**src/rtl/tlp_xcvr_pkg.sv**
```systemverilog
// Shared transceiver-side datapath types used by the TLP generation and TX blocks.
package tlp_xcvr_pkg;

  typedef logic [63:0] uint64;

endpackage

```
**src/rtl/tlp_arb_pkg.sv**
```systemverilog
// Types and helpers shared by the TLP TX arbiter and its rotating picker.
package tlp_arb_pkg;

  localparam int ARB_MAX_SRC  = 8;
  localparam int ARB_IDX_BITS = $clog2(ARB_MAX_SRC);

  typedef logic [ARB_IDX_BITS-1:0] SrcIndex;

  typedef enum logic {
    IDLE = 1'b0,
    BUSY = 1'b1
  } ArbState;

  typedef tlp_xcvr_pkg::uint64 uint64;

  // Next source index after idx, wrapping at numSrc.
  function automatic SrcIndex wrapInc(input SrcIndex idx, input int numSrc);
    SrcIndex nxt;
    nxt = idx + SrcIndex'(1);
    if (int'(idx) + 1 >= numSrc) nxt = '0;
    return nxt;
  endfunction

endpackage

```
**src/rtl/tlp_arb_rr_pick.sv**
```systemverilog
// Combinational rotating-priority picker: first set request at or above rrPtr_i,
// scanning upward modulo NUM_SRC.
module tlp_arb_rr_pick #(
  parameter int NUM_SRC  = 2,
  parameter int SRC_BITS = $clog2(NUM_SRC)
) (
  input  logic [NUM_SRC-1:0]  req_i,
  input  logic [SRC_BITS-1:0] rrPtr_i,
  output logic                found_o,
  output logic [SRC_BITS-1:0] winner_o
);

  // Scan from the farthest offset down so the nearest requester overwrites last.
  always_comb begin
    int idx;
    found_o  = 1'b0;
    winner_o = '0;
    idx      = 0;
    for (int k = NUM_SRC - 1; k >= 0; k--) begin
      idx = (int'(rrPtr_i) + k) % NUM_SRC;
      if (req_i[idx[SRC_BITS-1:0]]) begin
        found_o  = 1'b1;
        winner_o = idx[SRC_BITS-1:0];
      end
    end
  end

endmodule

```
**src/rtl/tlp_tx_arbiter.sv**
```systemverilog
// Packet-atomic round-robin arbiter merging NUM_SRC TLP sources onto one TX stream.
// Define TLP_ARB_PRIO0_EN to give source 0 strict priority at packet boundaries.
module tlp_tx_arbiter
  import tlp_arb_pkg::*;
#(
  parameter int NUM_SRC  = 2,
  parameter int SRC_BITS = $clog2(NUM_SRC)
) (
  input  logic                  pcieClk_in,
  input  logic                  pcieRstN_in,
  input  uint64 [NUM_SRC-1:0]   srcData_in,
  input  logic  [NUM_SRC-1:0]   srcValid_in,
  output logic  [NUM_SRC-1:0]   srcReady_out,
  input  logic  [NUM_SRC-1:0]   srcSOP_in,
  input  logic  [NUM_SRC-1:0]   srcEOP_in,
  output uint64                 txData_out,
  output logic                  txValid_out,
  input  logic                  txReady_in,
  output logic                  txSOP_out,
  output logic                  txEOP_out,
  output logic  [SRC_BITS-1:0]  grant_out,
  output logic                  busy_out,
  output logic                  protoErr_out
);

  ArbState             state_q, state_d;
  logic [SRC_BITS-1:0] grant_q, grant_d;
  logic [SRC_BITS-1:0] rrPtr_q, rrPtr_d;
  logic                started_q, started_d;

  logic [NUM_SRC-1:0]  req, pickReq;
  logic [SRC_BITS-1:0] nextPtr, pickPtr, pickWinner, winner;
  logic                pickFound, found;
  logic                busy, beatHs, eopHs, sopErr, strayErr;

  assign busy   = (state_q == BUSY);
  assign req    = srcValid_in & srcSOP_in;
  assign beatHs = busy & srcValid_in[grant_q] & txReady_in;
  assign eopHs  = beatHs & srcEOP_in[grant_q];

`ifdef TLP_ARB_PRIO0_EN
  // Source 0 sits outside the rotation, so its grants leave the pointer alone.
  assign pickReq = {req[NUM_SRC-1:1], 1'b0};
  assign nextPtr = (grant_q == '0) ? rrPtr_q
                                   : SRC_BITS'(wrapInc(SrcIndex'(grant_q), NUM_SRC));
  assign found   = req[0] | pickFound;
  assign winner  = req[0] ? '0 : pickWinner;
`else
  assign pickReq = req;
  assign nextPtr = SRC_BITS'(wrapInc(SrcIndex'(grant_q), NUM_SRC));
  assign found   = pickFound;
  assign winner  = pickWinner;
`endif

  // At an EOP boundary the re-grant already sees the advanced pointer.
  assign pickPtr = busy ? nextPtr : rrPtr_q;
  assign rrPtr_d = eopHs ? nextPtr : rrPtr_q;

  tlp_arb_rr_pick #(
    .NUM_SRC  (NUM_SRC),
    .SRC_BITS (SRC_BITS)
  ) u_pick (
    .req_i    (pickReq),
    .rrPtr_i  (pickPtr),
    .found_o  (pickFound),
    .winner_o (pickWinner)
  );

  always_comb begin
    state_d   = state_q;
    grant_d   = grant_q;
    started_d = started_q;
    case (state_q)
      IDLE: begin
        started_d = 1'b0;
        if (found) begin
          state_d = BUSY;
          grant_d = winner;
        end
      end
      BUSY: begin
        if (beatHs) begin
          started_d = 1'b1;
          if (srcEOP_in[grant_q]) begin
            started_d = 1'b0;
            if (found) grant_d = winner;
            else       state_d = IDLE;
          end
        end
      end
      default: state_d = IDLE;
    endcase
  end

  always_ff @(posedge pcieClk_in or negedge pcieRstN_in) begin
    if (!pcieRstN_in) begin
      state_q   <= IDLE;
      grant_q   <= '0;
      rrPtr_q   <= '0;
      started_q <= 1'b0;
    end else begin
      state_q   <= state_d;
      grant_q   <= grant_d;
      rrPtr_q   <= rrPtr_d;
      started_q <= started_d;
    end
  end

  always_comb begin
    txValid_out  = 1'b0;
    txData_out   = '0;
    txSOP_out    = 1'b0;
    txEOP_out    = 1'b0;
    srcReady_out = '0;
    if (busy) begin
      txValid_out           = srcValid_in[grant_q];
      txData_out            = srcData_in[grant_q];
      txSOP_out             = srcSOP_in[grant_q];
      txEOP_out             = srcEOP_in[grant_q];
      srcReady_out[grant_q] = txReady_in;
    end
  end

  // Any source other than the one owning the link must open with SOP.
  always_comb begin
    strayErr = 1'b0;
    for (int i = 0; i < NUM_SRC; i++) begin
      if (srcValid_in[i] && !srcSOP_in[i] && !(busy && (int'(grant_q) == i)))
        strayErr = 1'b1;
    end
  end

  assign sopErr       = beatHs & srcSOP_in[grant_q] & started_q;
  assign protoErr_out = pcieRstN_in & (sopErr | strayErr);
  assign grant_out    = grant_q;
  assign busy_out     = busy;

endmodule

```
**config.mk**
```make
export PLATFORM = asap7
export DESIGN_NAME = tlp_tx_arbiter
export DESIGN_NICKNAME = d
export VERILOG_FILES = /design/src/rtl/tlp_xcvr_pkg.sv /design/src/rtl/tlp_arb_pkg.sv /design/src/rtl/tlp_arb_rr_pick.sv /design/src/rtl/tlp_tx_arbiter.sv
export SDC_FILE = /design/constraint.sdc
export NUM_CORES = 1
export LEC_CHECK = 0
export BUFFER_PORTS_ARGS = -buffer_cell BUFx4_ASAP7_75t_R
export CORE_UTILIZATION = 37
export CORNER = TC
export DETAILED_ROUTE_END_ITERATION = 8
export GPL_TIMING_DRIVEN = 0
export PLACE_DENSITY = 0.82
export SLEW_MARGIN = 20
export SYNTH_ARGS = -nofsm -noshare
export SYNTH_HDL_FRONTEND = slang
export SYNTH_SLANG_ARGS = --single-unit
export TNS_END_PERCENT = 1
```
**constraint.sdc**
```tcl
# times in ps, capacitances in fF
create_clock -name pcieClk_in -period 340 [get_ports pcieClk_in]
set_input_delay 102 -clock pcieClk_in [delete_from_list [all_inputs] [get_ports pcieClk_in]]
set_output_delay 102 -clock pcieClk_in [all_outputs]
set_load 0.5 [all_outputs]
```
# ---- Word-level counts from Yosys, hierarchy flattened
# Index checks and enable logic that the tools add are counted.
dict set report classes {
  addsub 3
  n_lt_le_gt_ge 5
  n_eq_ne 2
  muxes 38
  bitwise 11
  reduce_logical 12
}
# cell count
set ops {}
lappend ops {{two-way mux 64 bit} 3}
lappend ops {{two-way mux 1 bit} 30}
lappend ops {{logical AND 1 bit} 7}
lappend ops {{bitwise AND 1 bit} 6}
lappend ops {{less-than comparator 1 x 2 -> 1 bit, second input constant} 3}
lappend ops {{case mux 1 bit (2 select lines)} 3}
lappend ops {{bitwise AND 2 bit} 2}
lappend ops {{logical NOT 1 bit} 4}
lappend ops {{!= test 2 x 1 -> 1 bit, second input constant} 2}
lappend ops {{adder 1 bit, second input constant} 2}
lappend ops {{adder 1 x 1 -> 2 bit, second input constant} 1}
lappend ops {{>= comparator 2 bit, second input constant} 1}
lappend ops {{two-way mux 2 bit} 1}
lappend ops {{inverter 1 bit} 2}
lappend ops {{AND reduction 2 bit} 1}
lappend ops {{demux 1 bit (select 1 bit)} 1}
lappend ops {{>= comparator 1 bit, second input constant} 1}
lappend ops {{OR 1 bit} 1}
dict set report totals {
  register_bits 4
  inputBits 137
  output_inout_bits 72
  word_cells 75
}

# ---- Logic depth before layout (Yosys ltp)
# Gate-level depths: netlist (run 1).
dict set report logic_depth {
  word_depth 13
  depth_mapped 5
}

# ---- Hierarchy
# A second synthesis (run 1) with hierarchy kept.
dict set report unflattened {
  hier_cells 259
  area_unflattened_um2 23.503
}
# module n_inst cells_each area_each_um2
set by_module_without_submodules {}
lappend by_module_without_submodules {tlp_tx_arbiter 1 256 23.241}
lappend by_module_without_submodules {tlp_arb_rr_pick 1 3 0.262}

# ---- Worst setup path after synthesis (run 1)
# Ideal clock, no wire load.
dict set report synth_path {
  kind {reg2out}
  from {reg grant_q, in the netlist grant_out}
  to {out txData_out[7]}
  arrival_time_ps 202.6
  required_time_ps 238.0
  setup_slack_ps 35.4
  stages_incl_launch_ff 6
  path_buffers 2
  path_cell_list {DFFASRHQNx1 BUFx3 BUFx2 AND2x2 AO21x1 AND2x2}
}
dict set report synth_between {
  elab_chain_len 3
}
# element line_no
set synth_lines {}
lappend synth_lines {{start: declaration} tlp_tx_arbiter.sv:27} ;# logic [SRC_BITS-1:0] grant_q, grant_d;
lappend synth_lines {{start signal: assignment} tlp_tx_arbiter.sv:103} ;# grant_q <= grant_d;
lappend synth_lines {{two-way mux 64 bit (not written as such) (2 in a row)} tlp_tx_arbiter.sv:117} ;# txData_out = srcData_in[grant_q];
lappend synth_lines {{two-way mux 64 bit} tlp_tx_arbiter.sv:115} ;# if (busy) begin
lappend synth_lines {{end: declaration} tlp_tx_arbiter.sv:16} ;# output uint64 txData_out,
# Every way passes these cells. The select of a mux whose other input is x is not followed.

# ---- Worst setup path in the final report (run 1)
dict set report layout_path {
  from {reg grant_q, in the netlist grant_out}
  to {out txData_out[43]}
}
# Same word-level chain as after synthesis.

==> results of run 1 <==
==> per-stage QoR <==
step / utilization / power [W] / hold WS (ps) / area [sq um] / worst slack [ps]
after detailed placement: 0.751 / 0.000658 / 63.9 / 47.3 / -11.0
after global placement: 0.751 / 0.000654 / 63.2 / 47.3 / -11.2
after CTS: 0.778 / 0.000718 / 63.7 / 49.0 / -14.4
after global routing: 0.781 / 0.000746 / 62.7 / 49.2 / -20.7
after floorplan: - / 0.000394 / 59.0 / 24.4 / 35.4
final: 0.781 / 0.000717 / 63.5 / 49.2 / -15.9
==> registers in the layout, summed over array words and instances (netlist names) <==
register / cells
busy_out: 1
grant_out: 1
rrPtr_q: 1
started_q: 1
==> final timing paths <==
check / startpoint / endpoint / slack [ps] / depth (start not counted)
worst max-delay path: grant_out / txData_out[43] / -16 / 6
worst min-delay path: rrPtr_q / rrPtr_q / 64 / 1
worst max register to register: grant_out / grant_out / 84 / 7
worst min register to register: rrPtr_q / rrPtr_q / 64 / 1
max in group asynchronous: pcieRstN_in / started_q / 262 / 1
min in group asynchronous: pcieRstN_in / grant_out / 64 / 1
==> where the power goes <==
| group | switching [W] | internal (W) |
|---|---|---|
| Combinational | 0.000209 | 0.000466 |
| Sequential | 0.00000658 | 0.0000207 |
| Clock | 0.00000540 | 0.00000885 |
==> metal layers <==
layer	vias up	GRT usage	share of wire
M1	1291	-	-
M6	2	0	0
M4	116	0.0608	0.17
M2	1375	0.199	0.31
M5	2	0.0626	0.11
M3	260	0.207	0.41
M7	-	0	0
==> logic make-up (layout without fill, tap and decap cells) <==
group / count (synthesis) / after routing / share of synthesized area
and+or+nand+nor: 148 / 148 / 0.535
other: 1 / 4 / 0.00180
buffers and inverters: 29 / 247 / 0.0835
DFF: 4 / 4 / 0.0625
AOI/OAI and AO/OA: 80 / 80 / 0.317
==> cell type report <==
| cell class | count | share of cell area |
|---|---|---|
| tie | 4 | 0.00356 |
| buffer | 22 | 0.0486 |
| sequential | 4 | 0.0308 |
| clock buffer | 3 | 0.00445 |
| inverter | 7 | 0.00712 |
| timing repair buffer | 215 | 0.447 |
| tap | 58 | 0.0344 |
| multi-input combinational | 228 | 0.424 |
==> cell usage after synthesis (all sizes together) <==
library cell,n
NOR2,1
AND2,135
INV,7
AND3,5
AOI21,2
AO21,67
AND4,1
AO31,1
OR4,1
TIEHI,1
AO22,1
AO32,1
DFFASRHQN,4
OA31,2
OR2,1
NAND2,4
OA21,4
OA211,1
BUF,22
OAI22,1
==> what timing repair did <==
action / CTS / global route
pin swaps: 5 / 0
setup endpoints to repair: 71 / 70
resized for setup: 38 / 4
setup buffers: 6 / 0
cloned: 0 / 1
hold buffers: 0 / 0
==> results.json, run 1 <==
{
  "drt_iter0_drc": 26,
  "track_usage": 0.107,
  "clockBufferDepth": 2,
  "overflow": 0,
  "p_leak_nw": 49.5,
  "endpoint_kind": "primary output",
  "status": "finished with violations",
  "synth_seq_cells": 4,
  "critical_path_class": "reg2out",
  "wl_per_cell_um": 1.71,
  "io_pins": 209,
  "port_buffers": 208,
  "row_count": 29,
  "clock_skew_ps": 1.18,
  "first_pass_iters": 4,
  "dieHeight_um": 10.1,
  "dp.cells": 531,
  "die_w_um": 10.1,
  "clk_pin_slew_worst_paths_ps": 10,
  "final_common_cell": "BUFx4",
  "vias_per_cell": 5.63,
  "start_kind": "flip-flop",
  "rsz0062_at_grt": "true",
  "final_cells": 541,
  "nNetsFinal": 622,
  "cts-buffers-inserted": 3,
  "drc_errors": 0,
  "insertion_delay_ps": 34,
  "cp_cell_sequence": "BUFx3 > BUFx3 > AND2x2 > AO21x1 > AND2x2 > BUFx4",
  "gp_congestion": 0.554,
  "setup_slack_ps": -15.9,
  "cts.sinks": 4,
  "yosys_warnings": 1,
  "drv_slew": 0,
  "power_density_nw_per_um2": 14600,
  "required_ps": 238,
  "vias": 3046,
  "maxCapViolCount": 0,
  "htreeDepth": 1,
  "area_growth_pct": 103,
  "worst_pin_slew_ps": 64.8,
  "critPathBufInv": 3,
  "m3_length_um": 380,
  "crit_fanout": 5,
  "syn_inst": 262,
  "wl_um": 923,
  "grt_pass1_wl_mm": 1.42,
  "multi_input_area_sq_um": 20.8,
  "critPathMaxStageDelay_ps": 75,
  "finalSetupTns_ps": -769,
  "hold_violations": 0,
  "synthTopCellsByArea": "AND2x2 49%, AO21x1 24%, DFFASRHQNx1 6.3%, BUFx2 5.7%, AND3x1 1.8%",
  "avgSynthCellArea_sq_um": 0.0926,
  "initial_core_util": 0.385,
  "ff_latch_area_sq_um": 1.52,
  "cts-root-buf": "BUFx2",
  "num-fill-cells": 358,
  "drt-m2-wl_um": 283,
  "violations": "setup timing",
  "cts_tree": "done",
  "fmax_mhz": 2810,
  "crit_slowest_cell": "DFFASRHQNx1",
  "grt_pass1_vias": 3175,
  "coreArea_sq_um": 63.0,
  "setup_viol": 68,
  "detail-route-antenna-nets": 0,
  "drive_gt1_frac": 0.801,
  "grt_max_degree": 11,
  "netlist.area_leader.share": 0.487,
  "final_cell_mix": "204 x BUFx4, 132 x AND2x2, 66 x AO21x1",
  "dieArea_sq_um": 102,
  "hp-class": "reg2reg",
  "synth_area_sq_um": 24.3,
  "path_delay_family": "buffers and inverters",
  "vdd_drop_max_uv": 3570,
  "place_hpwl_um": 809,
  "antenna_cells": 0,
  "fin_crit_sh": 1.05,
  "ys_seq_area_frac": 0.0625,
  "post-synth-top-area-cell": "AND2x2",
  "synth_cell_types": 24,
  "wl_m4_um": 157,
  "final.min_clock_period_ps": 356,
  "worst_ep_arrival_time_ps": 254,
  "maxSlewHeadroom": 0.798
}
Note: power is estimated with default switching activity, not from simulation.
==> run 2, diff against run 1 <==
--- a/config.mk
+++ b/config.mk
@@ -11,6 +11,7 @@
 export DETAILED_ROUTE_END_ITERATION = 8
 export GPL_TIMING_DRIVEN = 0
 export PLACE_DENSITY = 0.82
+export REMOVE_ABC_BUFFERS = 1
 export SLEW_MARGIN = 20
 export SYNTH_ARGS = -nofsm -noshare
 export SYNTH_HDL_FRONTEND = slang
==> results.json, run 2 (synthesis gave the netlist of run 1 again) <==
{
  "grt_pass1_wl_mm": 1.87,
  "utilization": 0.900,
  "drt-m2-wl_um": 353,
  "io_pins": 209,
  "final_cell_mix": "158 x BUFx4, 87 x AND2x2, 66 x AO21x1",
  "power.switching_w": 0.000304,
  "crit_fanout": 8,
  "final_common_cell": "BUFx4",
  "worst_pin_slew_ps": 46.3,
  "initial_core_util": 0.385,
  "wl_mm": 1.26,
  "antenna_cells": 0,
  "cp_cell_sequence": "BUFx6f > BUFx12f > AND2x4 > AO21x1 > AND4x1 > OA21x2 > BUFx6f",
  "p_comb_frac": 0.957,
  "required_ps": 238,
  "vdd_drop_max_uv": 5610,
  "wl_per_cell_um": 2.32,
  "area_growth_pct": 134,
  "final.min_clock_period_ps": 366,
  "dieArea_sq_um": 102,
  "grt_pass1_vias": 3520,
  "insertion_delay_ps": 36,
  "drive_gt1_frac": 0.801,
  "drc_errors": 0,
  "coreArea_sq_um": 63.0,
  "endpoint_kind": "primary output",
  "p_sw_frac": 0.322,
  "vias_per_cell": 6.37,
  "rsz0062_at_grt": "true",
  "cts-root-buf": "BUFx2",
  "maxSlewHeadroom": 0.855,
  "wl_m4_um": 235,
  "internal-power_w": 0.000640,
  "overflow": 0,
  "vias": 3444,
  "fin_crit_sh": 1.08,
  "status": "finished with violations",
  "setup_slack_ps": -26.4,
  "crit_top_cell": "BUFx6f",
  "cts-buffers-inserted": 3,
  "critPathMaxStageDelay_ps": 64,
  "gp_congestion": 0.579,
  "drv_slew": 0,
  "row_count": 29,
  "hold_violations": 0,
  "detail-route-antenna-nets": 0,
  "clockBufferDepth": 2,
  "critical_path_class": "reg2out",
  "clk_pin_slew_worst_paths_ps": 11,
  "crit_slowest_cell": "DFFASRHQNx1",
  "critPathBufInv": 3,
  "cts.sinks": 4,
  "cts_tree": "done",
  "worst_ep_arrival_time_ps": 264,
  "start_kind": "flip-flop",
  "p_leak_nw": 63.9,
  "track_usage": 0.149,
  "die_w_um": 10.1,
  "num-fill-cells": 229,
  "dieHeight_um": 10.1,
  "power_density_nw_per_um2": 16600,
  "grt_max_degree": 38,
  "path_delay_family": "buffers and inverters",
  "setup_viol": 68,
  "dp_slack_ps": -103,
  "place_hpwl_um": 811,
  "port_buffers": 208,
  "fmax_mhz": 2730,
  "violations": "setup timing",
  "htreeDepth": 1,
  "drt_iter0_drc": 49,
  "clock_skew_ps": 1.60,
  "p_seq_frac": 0.026,
  "clkPwrFrac": 0.016,
  "m3_length_um": 563,
  "hp-class": "in2async",
  "first_pass_iters": 3,
  "maxCapViolCount": 0,
  "nNetsFinal": 622
}
## run 2: cell count changes in the layout (fill, tap and decap cells not counted), moves of 3 or more
cell	before	now
BUFx3	12	6
BUFx6f	11	52
AND2x2	132	87
BUFx4f	4	1
BUFx4	204	158
BUFx2	9	3
BUFx12f	0	13
AND2x4	3	48
## run 2: worst paths after layout
path / from / end / slack, ps / depth (start not counted)
worst max-delay path: grant_out / protoErr_out / -26 / 7
worst min-delay path: pcieRstN_in / grant_out / 62 / 1
worst max register to register: busy_out / grant_out / 87 / 7
worst min register to register: rrPtr_q / rrPtr_q / 66 / 1
max in group asynchronous: pcieRstN_in / rrPtr_q / 263 / 1
min in group pcieClk_in: rrPtr_q / rrPtr_q / 66 / 1
## run 2: stage by stage
step / std cells / TNS [ps] / hold WS [ps] / cell area (sq um) / total power (W)
floorplan: 243 / -14660 / 59.0 / 22.7 / 0.000374
global placement: 509 / -25590 / 64.4 / 45.6 / 0.000645
detailed placement: 515 / -4015 / 66.0 / 46.9 / 0.000656
CTS: 541 / -632 / 64.2 / 56.6 / 0.000932
global route: 541 / -1377 / 61.6 / 56.7 / 0.000973
finish: 541 / -1081 / 62.2 / 56.7 / 0.000944
## run 2: layout make-up
class | count | area (sq um) | area share
flip-flops and latches | 4 | 1.52 | 0.0267
repair buffers | 234 | 28.8 | 0.507
inverters | 7 | 0.496 | 0.00874
clock buffers | 3 | 0.219 | 0.00386
well taps | 58 | 1.69 | 0.0298
tie cells | 4 | 0.175 | 0.00308
multi-input cells | 228 | 23.5 | 0.414
repair inverters | 3 | 0.379 | 0.00668
## run 2: routing by layer
metal / global-route usage / vias up / share of wire
M4: 0.106 / 104 / 0.19
M7: 0 / - / 0
M2: 0.271 / 1692 / 0.28
M6: 0 / 0 / 0
M1: - / 1291 / -
M5: 0.0630 / 0 / 0.084
M3: 0.294 / 357 / 0.45
## run 2: power groups by stage
stage | registers, W | clock network [W] | logic (W)
floorplan | 0.0000463 | 0 | 0.000328
global placement | 0.0000540 | 0 | 0.000591
detailed placement | 0.0000312 | 0 | 0.000625
CTS | 0.0000247 | 0.0000143 | 0.000893
global route | 0.0000251 | 0.0000158 | 0.000932
finish | 0.0000249 | 0.0000154 | 0.000904
## run 2: repair_timing
item                                    CTS  global route
setup buffers                            13             0
gates cloned                             10             0
pin swaps                                52             4
hold buffers                              0             0
endpoints found under the setup margin   72            68
gates resized for setup                 193             2
